`config.mk`:
```
export PLATFORM = ihp-sg13g2
export DESIGN_NAME = game_event_uart_tx_flat
export DESIGN_NICKNAME = d
export VERILOG_FILES = /design/src/rtl/game_event_uart_tx_if.sv /design/src/rtl/game_event_uart_tx.sv /design/src/flat_wrapper.sv
export SDC_FILE = /design/constraint.sdc
export NUM_CORES = 1
export LEC_CHECK = 0
export BUFFER_PORTS_ARGS = -buffer_cell sg13g2_buf_1
export CORE_UTILIZATION = 35
export CTS_CLUSTER_SIZE = 5
export DETAILED_ROUTE_END_ITERATION = 10
export GPL_TIMING_DRIVEN = 0
export HOLD_SLACK_MARGIN = 0.02
export SLEW_MARGIN = 20
export SYNTH_ARGS = -nofsm -noshare
export SYNTH_HDL_FRONTEND = slang
export SYNTH_SLANG_ARGS = --single-unit
export TNS_END_PERCENT = 1
```
`constraint.sdc`:
```
create_clock -name Clock -period 1.7 [get_ports Clock]
set_input_delay 0.17 -clock Clock [delete_from_list [all_inputs] [get_ports Clock]]
set_output_delay 0.17 -clock Clock [all_outputs]
set_load 0.05 [all_outputs]
```
`src/rtl/game_event_uart_tx_if.sv`:
```
// Game-loop side of the event UART transmitter: event pulses,
// live scores in, serial line and busy status out.
interface game_event_uart_tx_if;
    logic       evStart;
    logic       evP1Score;
    logic       evP2Score;
    logic [3:0] p1Score;
    logic [3:0] p2Score;
    logic       tx;
    logic       busy;

    modport master (
        output evStart,
        output evP1Score,
        output evP2Score,
        output p1Score,
        output p2Score,
        input  tx,
        input  busy
    );

    modport slave (
        input  evStart,
        input  evP1Score,
        input  evP2Score,
        input  p1Score,
        input  p2Score,
        output tx,
        output busy
    );
endinterface

```
`src/rtl/game_event_uart_tx.sv`:
```
// Sends a 4-byte ASCII message (tag, p1 digit, p2 digit, CR) per game
// event over an 8N1 UART line; events queue as sticky pending flags.
module game_event_uart_tx #(
    parameter int CLKS_PER_BIT = 434,
    parameter int CNT_W        = 9
) (
    input  logic                 Clock,
    input  logic                 reset,
    game_event_uart_tx_if.slave  bus
);

    typedef enum logic [2:0] {
        IDLE,
        LOAD,
        START,
        DATA,
        STOP
    } state_t;

    localparam logic [CNT_W-1:0] CNT_MAX = CNT_W'(CLKS_PER_BIT - 1);
    localparam logic [1:0] K_S = 2'd0;
    localparam logic [1:0] K_1 = 2'd1;
    localparam logic [1:0] K_2 = 2'd2;

    state_t           state, state_n;
    logic [CNT_W-1:0] cnt, cnt_n;
    logic [2:0]       bitIdx, bitIdx_n;
    logic [1:0]       byteIdx, byteIdx_n;
    logic [7:0]       shreg, shreg_n;
    logic             txq, tx_n;
    logic             pendS, pendS_n;
    logic             pend1, pend1_n;
    logic             pend2, pend2_n;
    logic [1:0]       kind, kind_n;
    logic [3:0]       snap1, snap1_n;
    logic [3:0]       snap2, snap2_n;
    logic [7:0]       tagByte;
    logic [7:0]       curByte;
    logic             wrap;

    function automatic logic [7:0] digit(input logic [3:0] v);
        return (v <= 4'd9) ? 8'h30 + {4'h0, v} : 8'h37 + {4'h0, v};
    endfunction

    assign wrap     = (cnt == CNT_MAX);
    assign bus.tx   = txq;
    assign bus.busy = (state != IDLE);

    always_comb begin
        tagByte = 8'h32;
        if (kind == K_S)
            tagByte = 8'h53;
        else if (kind == K_1)
            tagByte = 8'h31;
    end

    always_comb begin
        curByte = 8'h0D;
        unique case (byteIdx)
            2'd0:    curByte = tagByte;
            2'd1:    curByte = digit(snap1);
            2'd2:    curByte = digit(snap2);
            default: curByte = 8'h0D;
        endcase
    end

    always_comb begin
        state_n   = state;
        cnt_n     = wrap ? '0 : cnt + CNT_W'(1);
        bitIdx_n  = bitIdx;
        byteIdx_n = byteIdx;
        shreg_n   = shreg;
        tx_n      = txq;
        kind_n    = kind;
        snap1_n   = snap1;
        snap2_n   = snap2;
        // A pulse landing on the acceptance edge re-arms its flag.
        pendS_n   = pendS | bus.evStart;
        pend1_n   = pend1 | bus.evP1Score;
        pend2_n   = pend2 | bus.evP2Score;

        unique case (state)
            IDLE: begin
                tx_n  = 1'b1;
                cnt_n = '0;
                if (pendS | pend1 | pend2) begin
                    state_n   = LOAD;
                    byteIdx_n = 2'd0;
                    snap1_n   = bus.p1Score;
                    snap2_n   = bus.p2Score;
                    if (pendS) begin
                        kind_n  = K_S;
                        pendS_n = bus.evStart;
                    end else if (pend1) begin
                        kind_n  = K_1;
                        pend1_n = bus.evP1Score;
                    end else begin
                        kind_n  = K_2;
                        pend2_n = bus.evP2Score;
                    end
                end
            end
            LOAD: begin
                shreg_n = curByte;
                cnt_n   = '0;
                tx_n    = 1'b0;
                state_n = START;
            end
            START: begin
                if (wrap) begin
                    state_n  = DATA;
                    bitIdx_n = 3'd0;
                    tx_n     = shreg[0];
                end
            end
            DATA: begin
                if (wrap) begin
                    if (bitIdx == 3'd7) begin
                        state_n = STOP;
                        tx_n    = 1'b1;
                    end else begin
                        bitIdx_n = bitIdx + 3'd1;
                        shreg_n  = {1'b0, shreg[7:1]};
                        tx_n     = shreg[1];
                    end
                end
            end
            STOP: begin
                tx_n = 1'b1;
                if (wrap) begin
                    if (byteIdx == 2'd3) begin
                        state_n = IDLE;
                    end else begin
                        state_n   = LOAD;
                        byteIdx_n = byteIdx + 2'd1;
                    end
                end
            end
            default: begin
                state_n = IDLE;
                tx_n    = 1'b1;
                cnt_n   = '0;
            end
        endcase
    end

    always_ff @(posedge Clock or negedge reset) begin
        if (!reset) begin
            state   <= IDLE;
            cnt     <= '0;
            bitIdx  <= '0;
            byteIdx <= '0;
            shreg   <= '0;
            txq     <= 1'b1;
            pendS   <= 1'b0;
            pend1   <= 1'b0;
            pend2   <= 1'b0;
            kind    <= K_S;
            snap1   <= '0;
            snap2   <= '0;
        end else begin
            state   <= state_n;
            cnt     <= cnt_n;
            bitIdx  <= bitIdx_n;
            byteIdx <= byteIdx_n;
            shreg   <= shreg_n;
            txq     <= tx_n;
            pendS   <= pendS_n;
            pend1   <= pend1_n;
            pend2   <= pend2_n;
            kind    <= kind_n;
            snap1   <= snap1_n;
            snap2   <= snap2_n;
        end
    end

endmodule

```
`src/flat_wrapper.sv`:
```
// flat-port wrapper written by rule: the top's interface ports become plain ports
module game_event_uart_tx_flat 
#(
    parameter int CLKS_PER_BIT = 434,
    parameter int CNT_W        = 9
)
  (Clock, reset, bus_evStart, bus_evP1Score, bus_evP2Score, bus_p1Score, bus_p2Score, bus_tx, bus_busy);
  game_event_uart_tx_if bus_i ();
  input  logic Clock;
  input  logic reset;
  input wire logic [$bits(bus_i.evStart)-1:0] bus_evStart;
  input wire logic [$bits(bus_i.evP1Score)-1:0] bus_evP1Score;
  input wire logic [$bits(bus_i.evP2Score)-1:0] bus_evP2Score;
  input wire logic [$bits(bus_i.p1Score)-1:0] bus_p1Score;
  input wire logic [$bits(bus_i.p2Score)-1:0] bus_p2Score;
  output wire logic [$bits(bus_i.tx)-1:0] bus_tx;
  output wire logic [$bits(bus_i.busy)-1:0] bus_busy;
  assign bus_i.evStart = bus_evStart;
  assign bus_i.evP1Score = bus_evP1Score;
  assign bus_i.evP2Score = bus_evP2Score;
  assign bus_i.p1Score = bus_p1Score;
  assign bus_i.p2Score = bus_p2Score;
  assign bus_tx = bus_i.tx;
  assign bus_busy = bus_i.busy;
  game_event_uart_tx #(.CLKS_PER_BIT(CLKS_PER_BIT), .CNT_W(CNT_W)) u_core (.Clock(Clock), .reset(reset), .bus(bus_i));
endmodule
```
-- After elaboration in Yosys (flattened, before gate mapping)
Cells that the tools add are included.
- flip-flop bits (word level): 39
- input port bits: 13
- output and inout port bits: 2
- word-level logic and storage cells: 99
- add/subtract/negate cells: 7
- $lt $le $gt $ge: 2
- equal/unequal tests: 17
- muxes and demuxes: 42
- bitwise logic cells: 5
- reductions and logical operators: 14
- operators with widths (operator ; number):
    two-way mux 8 bit ; 4
    adder 6 x 4 -> 7 bit (first input constant) ; 4
    two-way mux 3 bit ; 8
    case mux 8 bit (3 select lines) ; 1
    two-way mux 9 bit ; 2
    case mux 8 bit (2 select lines) ; 1
    two-way mux 1 bit ; 15
    case mux 3 bit (5 select lines) ; 1
    two-way mux 2 bit ; 6
    inequality test 2 x 1 -> 1 bit (second input constant) ; 5
    adder 9 x 1 -> 9 bit (second input constant) ; 1
    equality test 9 bit (second input constant) ; 1
    <= comparator 4 bit (second input constant) ; 2
    AND reduction 4 bit ; 2
    two-way mux 7 bit ; 1
    equality test 3 x 2 -> 1 bit (second input constant) ; 2
    equality test 3 bit (second input constant) ; 2
    case mux 3 bit (2 select lines) ; 1
    nonzero test 2 bit ; 3
    OR 1 bit ; 5
    AND reduction 5 bit ; 1
    equality test 2 x 1 -> 1 bit (second input constant) ; 2
    equality test 2 bit (second input constant) ; 2
    zero test 2 bit ; 2
    other kinds (11) ; 13

-- Logic depth before layout (Yosys ltp)
Gate-level depths: netlist of run 1.
- depth in word-level cells: 5
- depth in mapped cells: 7
- mapped depth without buffers: 5

-- Least setup slack after synthesis of run 1
No wires, ideal clock.
- path type: register to register
- from: reg u_core.state[0]
- to: reg u_core.snap2[1]
- library setup time: 122 ps
- arrival: 1006 ps
- required time: 1578 ps
- path slack: 572 ps
- stages on the path, launching flop included: 7
- buffers on the path: 2
- period minus slack after synthesis: 1128 ps
- cells stage by stage: dfrbpq_1 -> buf_8 -> nor3_2 -> inv_2 -> nor2_1 -> buf_8 -> mux2_1
- word-level cells in the longest chain between the ends: 2
- ends and longest elaborated chain (what ; RTL line ; RTL):
    from (decl) ; game_event_uart_tx.sv:25 ; state_t state, state_n;
    from (signal assigned) ; game_event_uart_tx.sv:162 ; state <= state_n;
    zero test 3 bit ; game_event_uart_tx.sv:82 ; unique case (state)
    AND reduction 2 bit (no line) ; - ;
    to (signal assigned) ; game_event_uart_tx.sv:173 ; snap2 <= snap2_n;
    to (decl) ; game_event_uart_tx.sv:36 ; logic [3:0] snap2, snap2_n;
No other way between the ends.
A chain may end at the register's enable or synchronous reset.

-- Final worst setup path of run 1
- from: reg u_core.state[0]
- to: reg u_core.snap2[2]
The elaborated chain is that of the path after synthesis.

==> out/qor.yml, run 1 <==
outcome: "finished, final reports clean"
first_pass_iters: 4
synthTopCellsByArea: "dfrbpq_1, mux2_1, o21ai_1, nor2_1, a21oi_1"
setup.worst_path.end_class: "flip-flop"
synth.cell_area_um2: 3680
grt_max_degree: 9
dr_wl_metal4_um: 78
ys_top_cells_by_count: "dfrbpq_1, o21ai_1, nor2_1"
core_um2: 10000
htree_levels: 3
routedWlPerCell_um: 23.2
slew_violations: 0
cts_resized: 0
antenna_cells_inserted: 0
synth_top_area_share_pct: 50.6
cts_made_buffers: 9
vias: 1635
grt_pass1_vias: 1659
ctsHoldBuffers: 0
antenna_found_initial: 0
wl_metal3_um: 2650
fin_crit_ns: 1.54
place_congestion: 0.462
clockBufferDepth: 2
holdPathEnd: "u_core.pend2$_DFF_PN0_"
fp.dieH_um: 138
grt_use_total_pct: 4.61
ios: 15
fin_hold_ws_ns: 0.0953
r2r_setup_slack_ns: 0.16
via_per_inst: 6.36
start_util_pct: 36.6
fmax_mhz: 650
max-vdd-ir-drop_uv: 3250
min_path_cells: 2
grt_pass1_wl_um: 9940
die_width_um: 138
slew_headroom_pct: 85.7
placed_cell_area_um2: 3870
fin_skew_ns: 0.00305
routedLengthmetal2_um: 3240
r2r_end: "u_core.snap2[2]$_DFFE_PN0P_"
finalPower_mw: 1.62
root_buffer: "buf_4"
drt-total-wl_um: 5970
seq_area_frac_synth_pct: 50.6
layout-area-overhead-vs-synth_pct: 8.97
cp.arrival_ns: 1.64
synth-seq-cells: 38
cts_sinks: 38
worstPathRequired_ns: 1.80
postSynthAreaPerCell_um2: 16.7
drt_first_iter_violations: 96
rows: 26
tightestPinTransition_ns: 0.358
hold_path_class: "in -> reg"
cap_violations: 0
hold_viol_final: 0
cts.clk_slew.worst_paths_ns: 0.04
drv_fanout: 0
finalCritPeriodShare_pct: 90.5
crit_path_start_kind: "flip-flop"
yosysTopAreaCell: "dfrbpq_1"
synth_ff_type: "dfrbpq_1"
clock_latency_ns: 0.22
post-route-drc-count: 0
fin_tns_setup_ns: 0
globalRouteOverflowTotal: 0
well_tap_count: 0
synth.distinct_cells: 31
postCtsSetupBuffers: 0
ys_warn_count: 1
r2r-start: "u_core.state[0]$_DFFE_PN0P_"
final_area_um2: 4010
dp_hpwl_um: 4440
p_per_area_nw_per_um2: 405
fin_nets: 270
dp_slack_ns: 0.190
critPathKind: "reg -> reg"
syn_nets: 233
dieArea_um2: 18900
min_from: "bus_evP2Score"
leakagePower_nw: 392
setup_violations: 0
yosysMostFrequentCell: "dfrbpq_1"
rsz0062_at_grt: "false"
netlist_instances: 220
final_layout_size_suffix_gt1_share_pct: 7.78
io_buffers: 14
setup_slack_ns: 0.161
antenna_left: 0
r2r_cells: 8
cts_tree: "built"
critPathMaxFanout: 8
[final cells by class]
type                       instances  area (um2)
inverter                          17        94.3
clock inverter                     2        10.9
multi-input combinational        159        1640
fill                             635        6040
timing repair buffer              26         189
clock buffer                       9         131
sequential                        38        1860
buffer                             6        87.1
[registers in the layout (all words and copies together) (netlist names), 2 cells and up]
register / cells
u_core.cnt: 9
u_core.shreg: 7
u_core.snap1: 4
u_core.snap2: 4
u_core.bitIdx: 3
u_core.state: 3
u_core.byteIdx: 2
u_core.kind: 2
[worst max-delay path by stage]
stage | endpoint | cells past startpoint | start
floorplan | u_core.snap2[1]$_DFFE_PN0P_ | 6 | u_core.state[0]$_DFFE_PN0P_
global placement | u_core.cnt[2]$_DFF_PN0_ | 1 | reset
detailed placement | u_core.snap2[2]$_DFFE_PN0P_ | 8 | u_core.state[0]$_DFFE_PN0P_
CTS | u_core.snap2[2]$_DFFE_PN0P_ | 8 | u_core.state[0]$_DFFE_PN0P_
global route | u_core.snap2[2]$_DFFE_PN0P_ | 8 | u_core.state[0]$_DFFE_PN0P_
finish | u_core.snap2[2]$_DFFE_PN0P_ | 8 | u_core.state[0]$_DFFE_PN0P_
[cell usage in the layout (no fill, tap or decap), types with 2 or more instances in the layout]
master	instances
a21o_1	6
a21oi_1	13
a221oi_1	4
a22oi_1	6
and2_1	5
and4_1	3
buf_1	27
buf_2	2
buf_4	10
buf_8	2
dfrbpq_1	38
inv_1	18
mux2_1	11
nand2_1	16
nand2b_1	13
nand3_1	6
nand4_1	3
nor2_1	17
nor2_2	2
nor2b_1	8
nor3_1	4
o21ai_1	22
or2_1	5
xnor2_1	6
xor2_1	4
[stage by stage]
| stage | utilization, % | std cells |
|---|---|---|
| global placement | 37.6 | 234 |
| global route | 39.9 | 257 |
| detailed placement | 38.5 | 246 |
| CTS | 39.9 | 257 |
| floorplan | - | 220 |
| finish | 39.9 | 257 |
[kinds of logic (layout without fill, tap and decap cells)]
group / Yosys count / in the layout / share of synthesized area, %
xor gates and xnor gates: 10 / 10 / 3.94
and+or+nand+nor: 86 / 86 / 20.7
DFF: 38 / 38 / 50.6
muxes: 11 / 11 / 5.42
buffers and inverters: 23 / 60 / 4.93
AOI/OAI and AO/OA: 52 / 52 / 14.4
[metal layers]
metal / global-route usage, % / share of wire, % / vias up
Metal1: - / - / 855
Metal2: 12.0 / 54 / 757
Metal3: 7.03 / 44 / 23
Metal4: 0 / 1.3 / 0
Metal5: 0 / 0 / -
[power breakdown]
group / switching [mW] / internal, mW / total [mW]
Clock: 0.198 / 0.197 / 0.396
Combinational: 0.0245 / 0.0205 / 0.0450
Sequential: 0.00844 / 1.17 / 1.18
[worst max-delay path, stage by stage, from the launching register on]
cell,delay (ns)
dfrbpq_1,0.18
buf_8,0.07
buf_1,0.15
nor3_2,0.22
inv_2,0.11
nor2_1,0.18
buf_8,0.13
buf_1,0.17
mux2_1,0.21
Power figures use the tool's default switching activity.
==> run 2, diff against run 1 <==
--- a/config.mk
+++ b/config.mk
@@ -5,6 +5,7 @@
 export SDC_FILE = /design/constraint.sdc
 export NUM_CORES = 1
 export LEC_CHECK = 0
+export ABC_AREA = 1
 export BUFFER_PORTS_ARGS = -buffer_cell sg13g2_buf_1
 export CORE_UTILIZATION = 35
 export CTS_CLUSTER_SIZE = 5
==> out/qor.yml, run 2 <==
cts_sinks: 38
grt_use_total_pct: 4.53
tightestPinTransition_ns: 0.253
fin_tns_setup_ns: 0
synthTopCellsByArea: "dfrbpq_1, nor2_1, nand2_1, inv_1, nor3_1"
ys_top_cells_by_count: "nor2_1, dfrbpq_1, nand2_1"
r2r_cells: 8
fin_nets: 296
grt_pass1_wl_um: 9370
place_congestion: 0.466
fmax_mhz: 806
vias: 1652
min_path_cells: 2
hold_viol_final: 0
dp_hpwl_um: 4320
layout-area-overhead-vs-synth_pct: 8.35
slew_headroom_pct: 89.9
cts_tree: "built"
cp.arrival_ns: 1.35
wl_metal3_um: 2600
critPathKind: "reg -> reg"
min_from: "bus_evStart"
cp.depth: 8
critPathMaxFanout: 8
first_pass_iters: 4
hold_path_class: "in -> reg"
netlist_instances: 250
root_buffer: "buf_4"
via_per_inst: 5.84
die_width_um: 137
drv_fanout: 0
fin_hold_ws_ns: 0.0964
antenna_found_initial: 0
yosysTopAreaCell: "dfrbpq_1"
setup_slack_ns: 0.460
fin_crit_ns: 1.24
postSynthAreaPerCell_um2: 14.4
fillers: 630
max-vdd-ir-drop_uv: 3560
io_buffers: 14
r2r_setup_slack_ns: 0.46
synth-seq-cells: 38
dieArea_um2: 18600
routedWlPerCell_um: 19.3
seq_area_frac_synth_pct: 51.6
finalPower_mw: 1.61
start_util_pct: 36.4
dp_slack_ns: 0.467
core_um2: 9910
crit_family: "simple AND/OR/NAND/NOR gates"
cts_resized: 0
globalRouteOverflowTotal: 0
drt-total-wl_um: 5470
setup.worst_path.end_class: "flip-flop"
rows: 26
crit_path_start_kind: "flip-flop"
p_per_area_nw_per_um2: 413
cts.clk_slew.worst_paths_ns: 0.04
rsz0062_at_grt: "false"
antenna_left: 0
fp.dieH_um: 137
cap_violations: 0
cts_made_buffers: 9
ios: 15
drt_first_iter_violations: 60
slowest_delay_ns: 0.24
synth_ff_type: "dfrbpq_1"
htree_levels: 3
cp_slowest_cell: "dfrbpq_1"
syn_nets: 263
grt_pass1_vias: 1740
slew_violations: 0
largest_reg_flops: 9
well_tap_count: 0
ctsHoldBuffers: 0
leakagePower_nw: 389
regMostFlops: "u_core.cnt"
postCtsSetupBuffers: 0
ys_warn_count: 1
dr_wl_metal4_um: 72
layout_commonest_cell: "nor2_1"
final_cell_mix: "nor2_1, dfrbpq_1, inv_1"
finalCritPeriodShare_pct: 73.0
antenna_cells_inserted: 0
crit_chain: "nor2_2 -> nand2_2 -> buf_1 -> inv_1 -> nor3_1 -> nand3_1 -> nand3_1 -> nand2_1"
path_common_cell: "nand3_1"
holdPathEnd: "u_core.pendS$_DFF_PN0_"
clockBufferDepth: 2
fin_skew_ns: 0.00593
synth.distinct_cells: 24
routedLengthmetal2_um: 2790
worstPathRequired_ns: 1.81
final_layout_size_suffix_gt1_share_pct: 8.83
outcome: "finished, final reports clean"
r2r-start: "u_core.state[2]$_DFFE_PN0P_"
synth.cell_area_um2: 3610
setup_violations: 0
r2r_end: "u_core.shreg[1]$_DFFE_PN0P_"
yosysMostFrequentCell: "nor2_1"
clock_latency_ns: 0.23
synth_top_area_share_pct: 51.6
path_buf_inv: 2
grt_max_degree: 9
largestRegisters: "u_core.cnt: 9 flops, u_core.shreg: 7 flops"
post-route-drc-count: 0
run 2: cell count changes after synthesis, moves of 9 or more:
cell     change
inv_1       +15
nand3_1      +9
nand2_1     +16
nor2_1      +28
mux2_1      -10
o21ai_1     -11
nor3_1      +14
run 2: layer usage:
layer / part of all wire (%) / global-route usage (%) / vias to the layer above
Metal1: - / - / 905
Metal2: 51 / 10.4 / 730
Metal3: 48 / 7.93 / 17
Metal4: 1.3 / 0 / 0
Metal5: 0 / 0 / -
run 2: cells by family after synthesis:
kind of cell              synth area share [%]
buffers and inverters                     5.99
xor gates and xnor gates                 0.402
DFF                                       51.6
AOI/OAI and AO/OA                         9.45
and+or+nand+nor                           32.0
muxes                                    0.503
run 2: area by class of cell:
type / instances / area (um2) / share of cell area, %
Sequential cell: 38 / 1860 / 47.6
Multi-Input combinational cell: 175 / 1530 / 39.1
Inverter: 36 / 209 / 5.34
Timing Repair Buffer: 22 / 160 / 4.09
Clock buffer: 9 / 131 / 3.34
Clock inverter: 2 / 10.9 / 0.279
Buffer: 1 / 7.26 / 0.186
run 2: worst max-delay path by stage:
stage	from	to	slack [ns]
floorplan	u_core.state[0]$_DFFE_PN0P_	u_core.state[0]$_DFFE_PN0P_	0.73
global placement	reset	u_core.cnt[4]$_DFF_PN0_	0.34
detailed placement	u_core.state[1]$_DFFE_PN0P_	u_core.shreg[1]$_DFFE_PN0P_	0.47
CTS	u_core.state[1]$_DFFE_PN0P_	u_core.shreg[1]$_DFFE_PN0P_	0.45
global route	u_core.state[2]$_DFFE_PN0P_	u_core.shreg[1]$_DFFE_PN0P_	0.34
finish	u_core.state[2]$_DFFE_PN0P_	u_core.shreg[1]$_DFFE_PN0P_	0.46
run 2: metrics by stage:
| stage | utilization (%) | instances | area [um2] |
|---|---|---|---|
| floorplan | - | 250 | 3610 |
| global placement | 37.4 | 264 | 3710 |
| detailed placement | 38.0 | 272 | 3770 |
| CTS | 39.5 | 283 | 3910 |
| global route | 39.5 | 283 | 3910 |
| finish | 39.5 | 283 | 3910 |
run 2: power breakdown:
part | switching, mW | internal [mW] | total, mW
combinational | 0.0252 | 0.0153 | 0.0405
clock | 0.196 | 0.197 | 0.393
sequential | 0.00592 | 1.17 | 1.18
total | 0.227 | 1.39 | 1.61
run 2: worst reg2reg max path, stage delays in order, from the launching register on:
cell and delay (ns):
dfrbpq_1 0.24, nor2_2 0.10, nand2_2 0.05, buf_1 0.18
inv_1 0.19, nor3_1 0.13, nand3_1 0.11, nand3_1 0.07
nand2_1 0.04
==> run 3, diff against run 2 <==
==> constraint.sdc (replaced) <==
create_clock -name Clock -period 1.2 [get_ports Clock]
set_input_delay 0.12 -clock Clock [delete_from_list [all_inputs] [get_ports Clock]]
set_output_delay 0.12 -clock Clock [all_outputs]
set_load 0.05 [all_outputs]
==> out/qor.yml, run 3 (synthesis results as in run 2) <==
outcome: "finished, final reports clean"
clockBufferDepth: 2
setup_slack_ns: 0.0939
placed_cells: 272
final_area_um2: 3990
fp.dieH_um: 137
drv_fanout: 0
fillers: 630
cp.arrival_ns: 1.20
globalRouteOverflowTotal: 0
start_util_pct: 36.4
cts_sinks: 38
grt_pass1_vias: 1739
slowest_delay_ns: 0.22
crit_chain: "inv_2 -> nor2_2 -> nand2_2 -> buf_8 -> nor3_2 -> nor2_2 -> nand2_2 -> inv_4 -> o21ai_1"
clkPwrFrac_pct: 24.4
multi_input_area_um2: 1540
cts.clk_slew.worst_paths_ns: 0.04
fmax_mhz: 904
slew_headroom_pct: 90.1
p_per_area_nw_per_um2: 573
critPathKind: "reg -> reg"
fin_hold_ws_ns: 0.0448
seq_power_share_pct: 73.0
root_buffer: "buf_4"
ctsHoldBuffers: 0
wl_metal3_um: 2630
finalCritPeriodShare_pct: 92.2
crit_path_start: "u_core.state[1]$_DFFE_PN0P_"
placed_cell_area_um2: 3770
grt_pass1_wl_um: 9370
rsz0062_at_grt: "true"
r2r_setup_slack_ns: 0.09
critPathMaxFanout: 8
setup_violations: 0
final_layout_size_suffix_gt1_share_pct: 11.8
antenna_found_initial: 0
io_buffers: 14
dp_hpwl_um: 4320
htree_levels: 3
antenna_cells_inserted: 0
via_per_inst: 5.76
cts_made_buffers: 9
core_um2: 9910
r2r_cells: 9
tightestPinTransition_ns: 0.247
largestRegisters: "u_core.cnt: 9 flops, u_core.shreg: 7 flops"
drt-total-wl_um: 5580
well_tap_count: 0
hold_path_class: "in -> reg"
fin_crit_ns: 1.11
grt_use_total_pct: 4.53
hold_viol_final: 0
worstPathRequired_ns: 1.30
fin_nets: 301
pwr-share-comb_pct: 2.5
regMostFlops: "u_core.cnt"
layout-area-overhead-vs-synth_pct: 10.7
largest_reg_flops: 9
max-vdd-ir-drop_uv: 4850
cp_slowest_cell: "dfrbpq_2"
rows: 26
final_cell_mix: "nor2_1, dfrbpq_1, inv_1, nand2_1, buf_1"
slew_violations: 0
first_pass_iters: 4
setup.worst_path.end_class: "flip-flop"
vias: 1660
layout_commonest_cell: "nor2_1"
cts_tree: "built"
routedLengthmetal2_um: 2910
die_width_um: 137
grt_max_degree: 9
dr_wl_metal4_um: 49
dieArea_um2: 18600
dp_slack_ns: -0.0332
fin_tns_setup_ns: 0
cap_violations: 0
drt_first_iter_violations: 52
intPower_mw: 1.96
switching_share_pct: 14.2
cp-endpoint: "u_core.shreg[6]$_DFFE_PN0P_"
final_cells: 288
r2r_end: "u_core.shreg[6]$_DFFE_PN0P_"
place_congestion: 0.466
crit_path_start_kind: "flip-flop"
leakagePower_nw: 385
register_area_um2: 1870
clock_latency_ns: 0.23
routedWlPerCell_um: 19.4
post-route-drc-count: 0
p_sw_mw: 0.324
fin_skew_ns: 0.00574
antenna_left: 0
ios: 15
r2r-start: "u_core.state[1]$_DFFE_PN0P_"
==> run 3: cell types whose count changed in the layout (fill, tap and decap cells not counted), moves of 2 or more <==
cell,delta
buf_1,+2
buf_4,+2
dfrbpq_1,-3
dfrbpq_2,+3
==> run 3: area by class of cell <==
type / count / area share, %
Buffer: 1 / 0.182
Clock buffer: 9 / 3.27
Clock inverter: 2 / 0.273
Inverter: 36 / 5.27
Multi-Input combinational cell: 175 / 38.5
Sequential cell: 38 / 46.8
Timing Repair Buffer: 27 / 5.68
==> run 3: per-layer routing <==
metal | vias to the layer above | GRT usage [%] | part of all wire (%)
Metal3 | 12 | 7.95 | 47
Metal1 | 915 | - | -
Metal5 | - | 0 | 0
Metal4 | 0 | 0 | 0.88
Metal2 | 733 | 10.4 | 52
==> run 3: power by group through the flow <==
stage / Clock (mW) / Combinational (mW) / Sequential (mW)
2_1_floorplan: 0 / 0.0237 / 1.69
3_3_place_gp: 0 / 0.0521 / 1.69
3_5_place_dp: 0 / 0.0579 / 1.69
4_1_cts: 0.573 / 0.0581 / 1.67
5_1_grt: 0.631 / 0.0657 / 1.67
6_report: 0.560 / 0.0574 / 1.67
==> run 3: how the worst min path moves through the flow <==
stage	startpoint	to	slack [ns]	cells past startpoint
3_5_place_dp	u_core.cnt[0]$_DFF_PN0_	u_core.cnt[0]$_DFF_PN0_	0.28	1
3_3_place_gp	u_core.cnt[0]$_DFF_PN0_	u_core.cnt[0]$_DFF_PN0_	0.28	1
5_1_grt	bus_evStart	u_core.pendS$_DFF_PN0_	0.03	2
6_report	bus_evStart	u_core.pendS$_DFF_PN0_	0.04	2
2_1_floorplan	reset	u_core.bitIdx[0]$_DFFE_PN0P_	0.22	0
4_1_cts	bus_evStart	u_core.pendS$_DFF_PN0_	0.04	2
==> run 3: critical path: cells and delay by family (launching register included) <==
family          cells  cell delay [ns]
compound gates      1             0.09
flops               1             0.22
simple gates        5             0.47
buf+inv             3             0.21
==> run 3: per-stage QoR <==
stage / utilization [%] / total power [mW]
after floorplan: - / 1.71
after global placement: 37.4 / 1.74
after CTS: 39.5 / 2.30
final: 40.3 / 2.29
after global routing: 40.3 / 2.37
after detailed placement: 38.0 / 1.75
==> run 3: timing repair <==
| item | in CTS | in global routing |
|---|---|---|
| gates resized for setup | 2 | 7 |
| setup buffers | 0 | 5 |
| pin swaps | 0 | 5 |
| setup endpoints to repair | 6 | 19 |
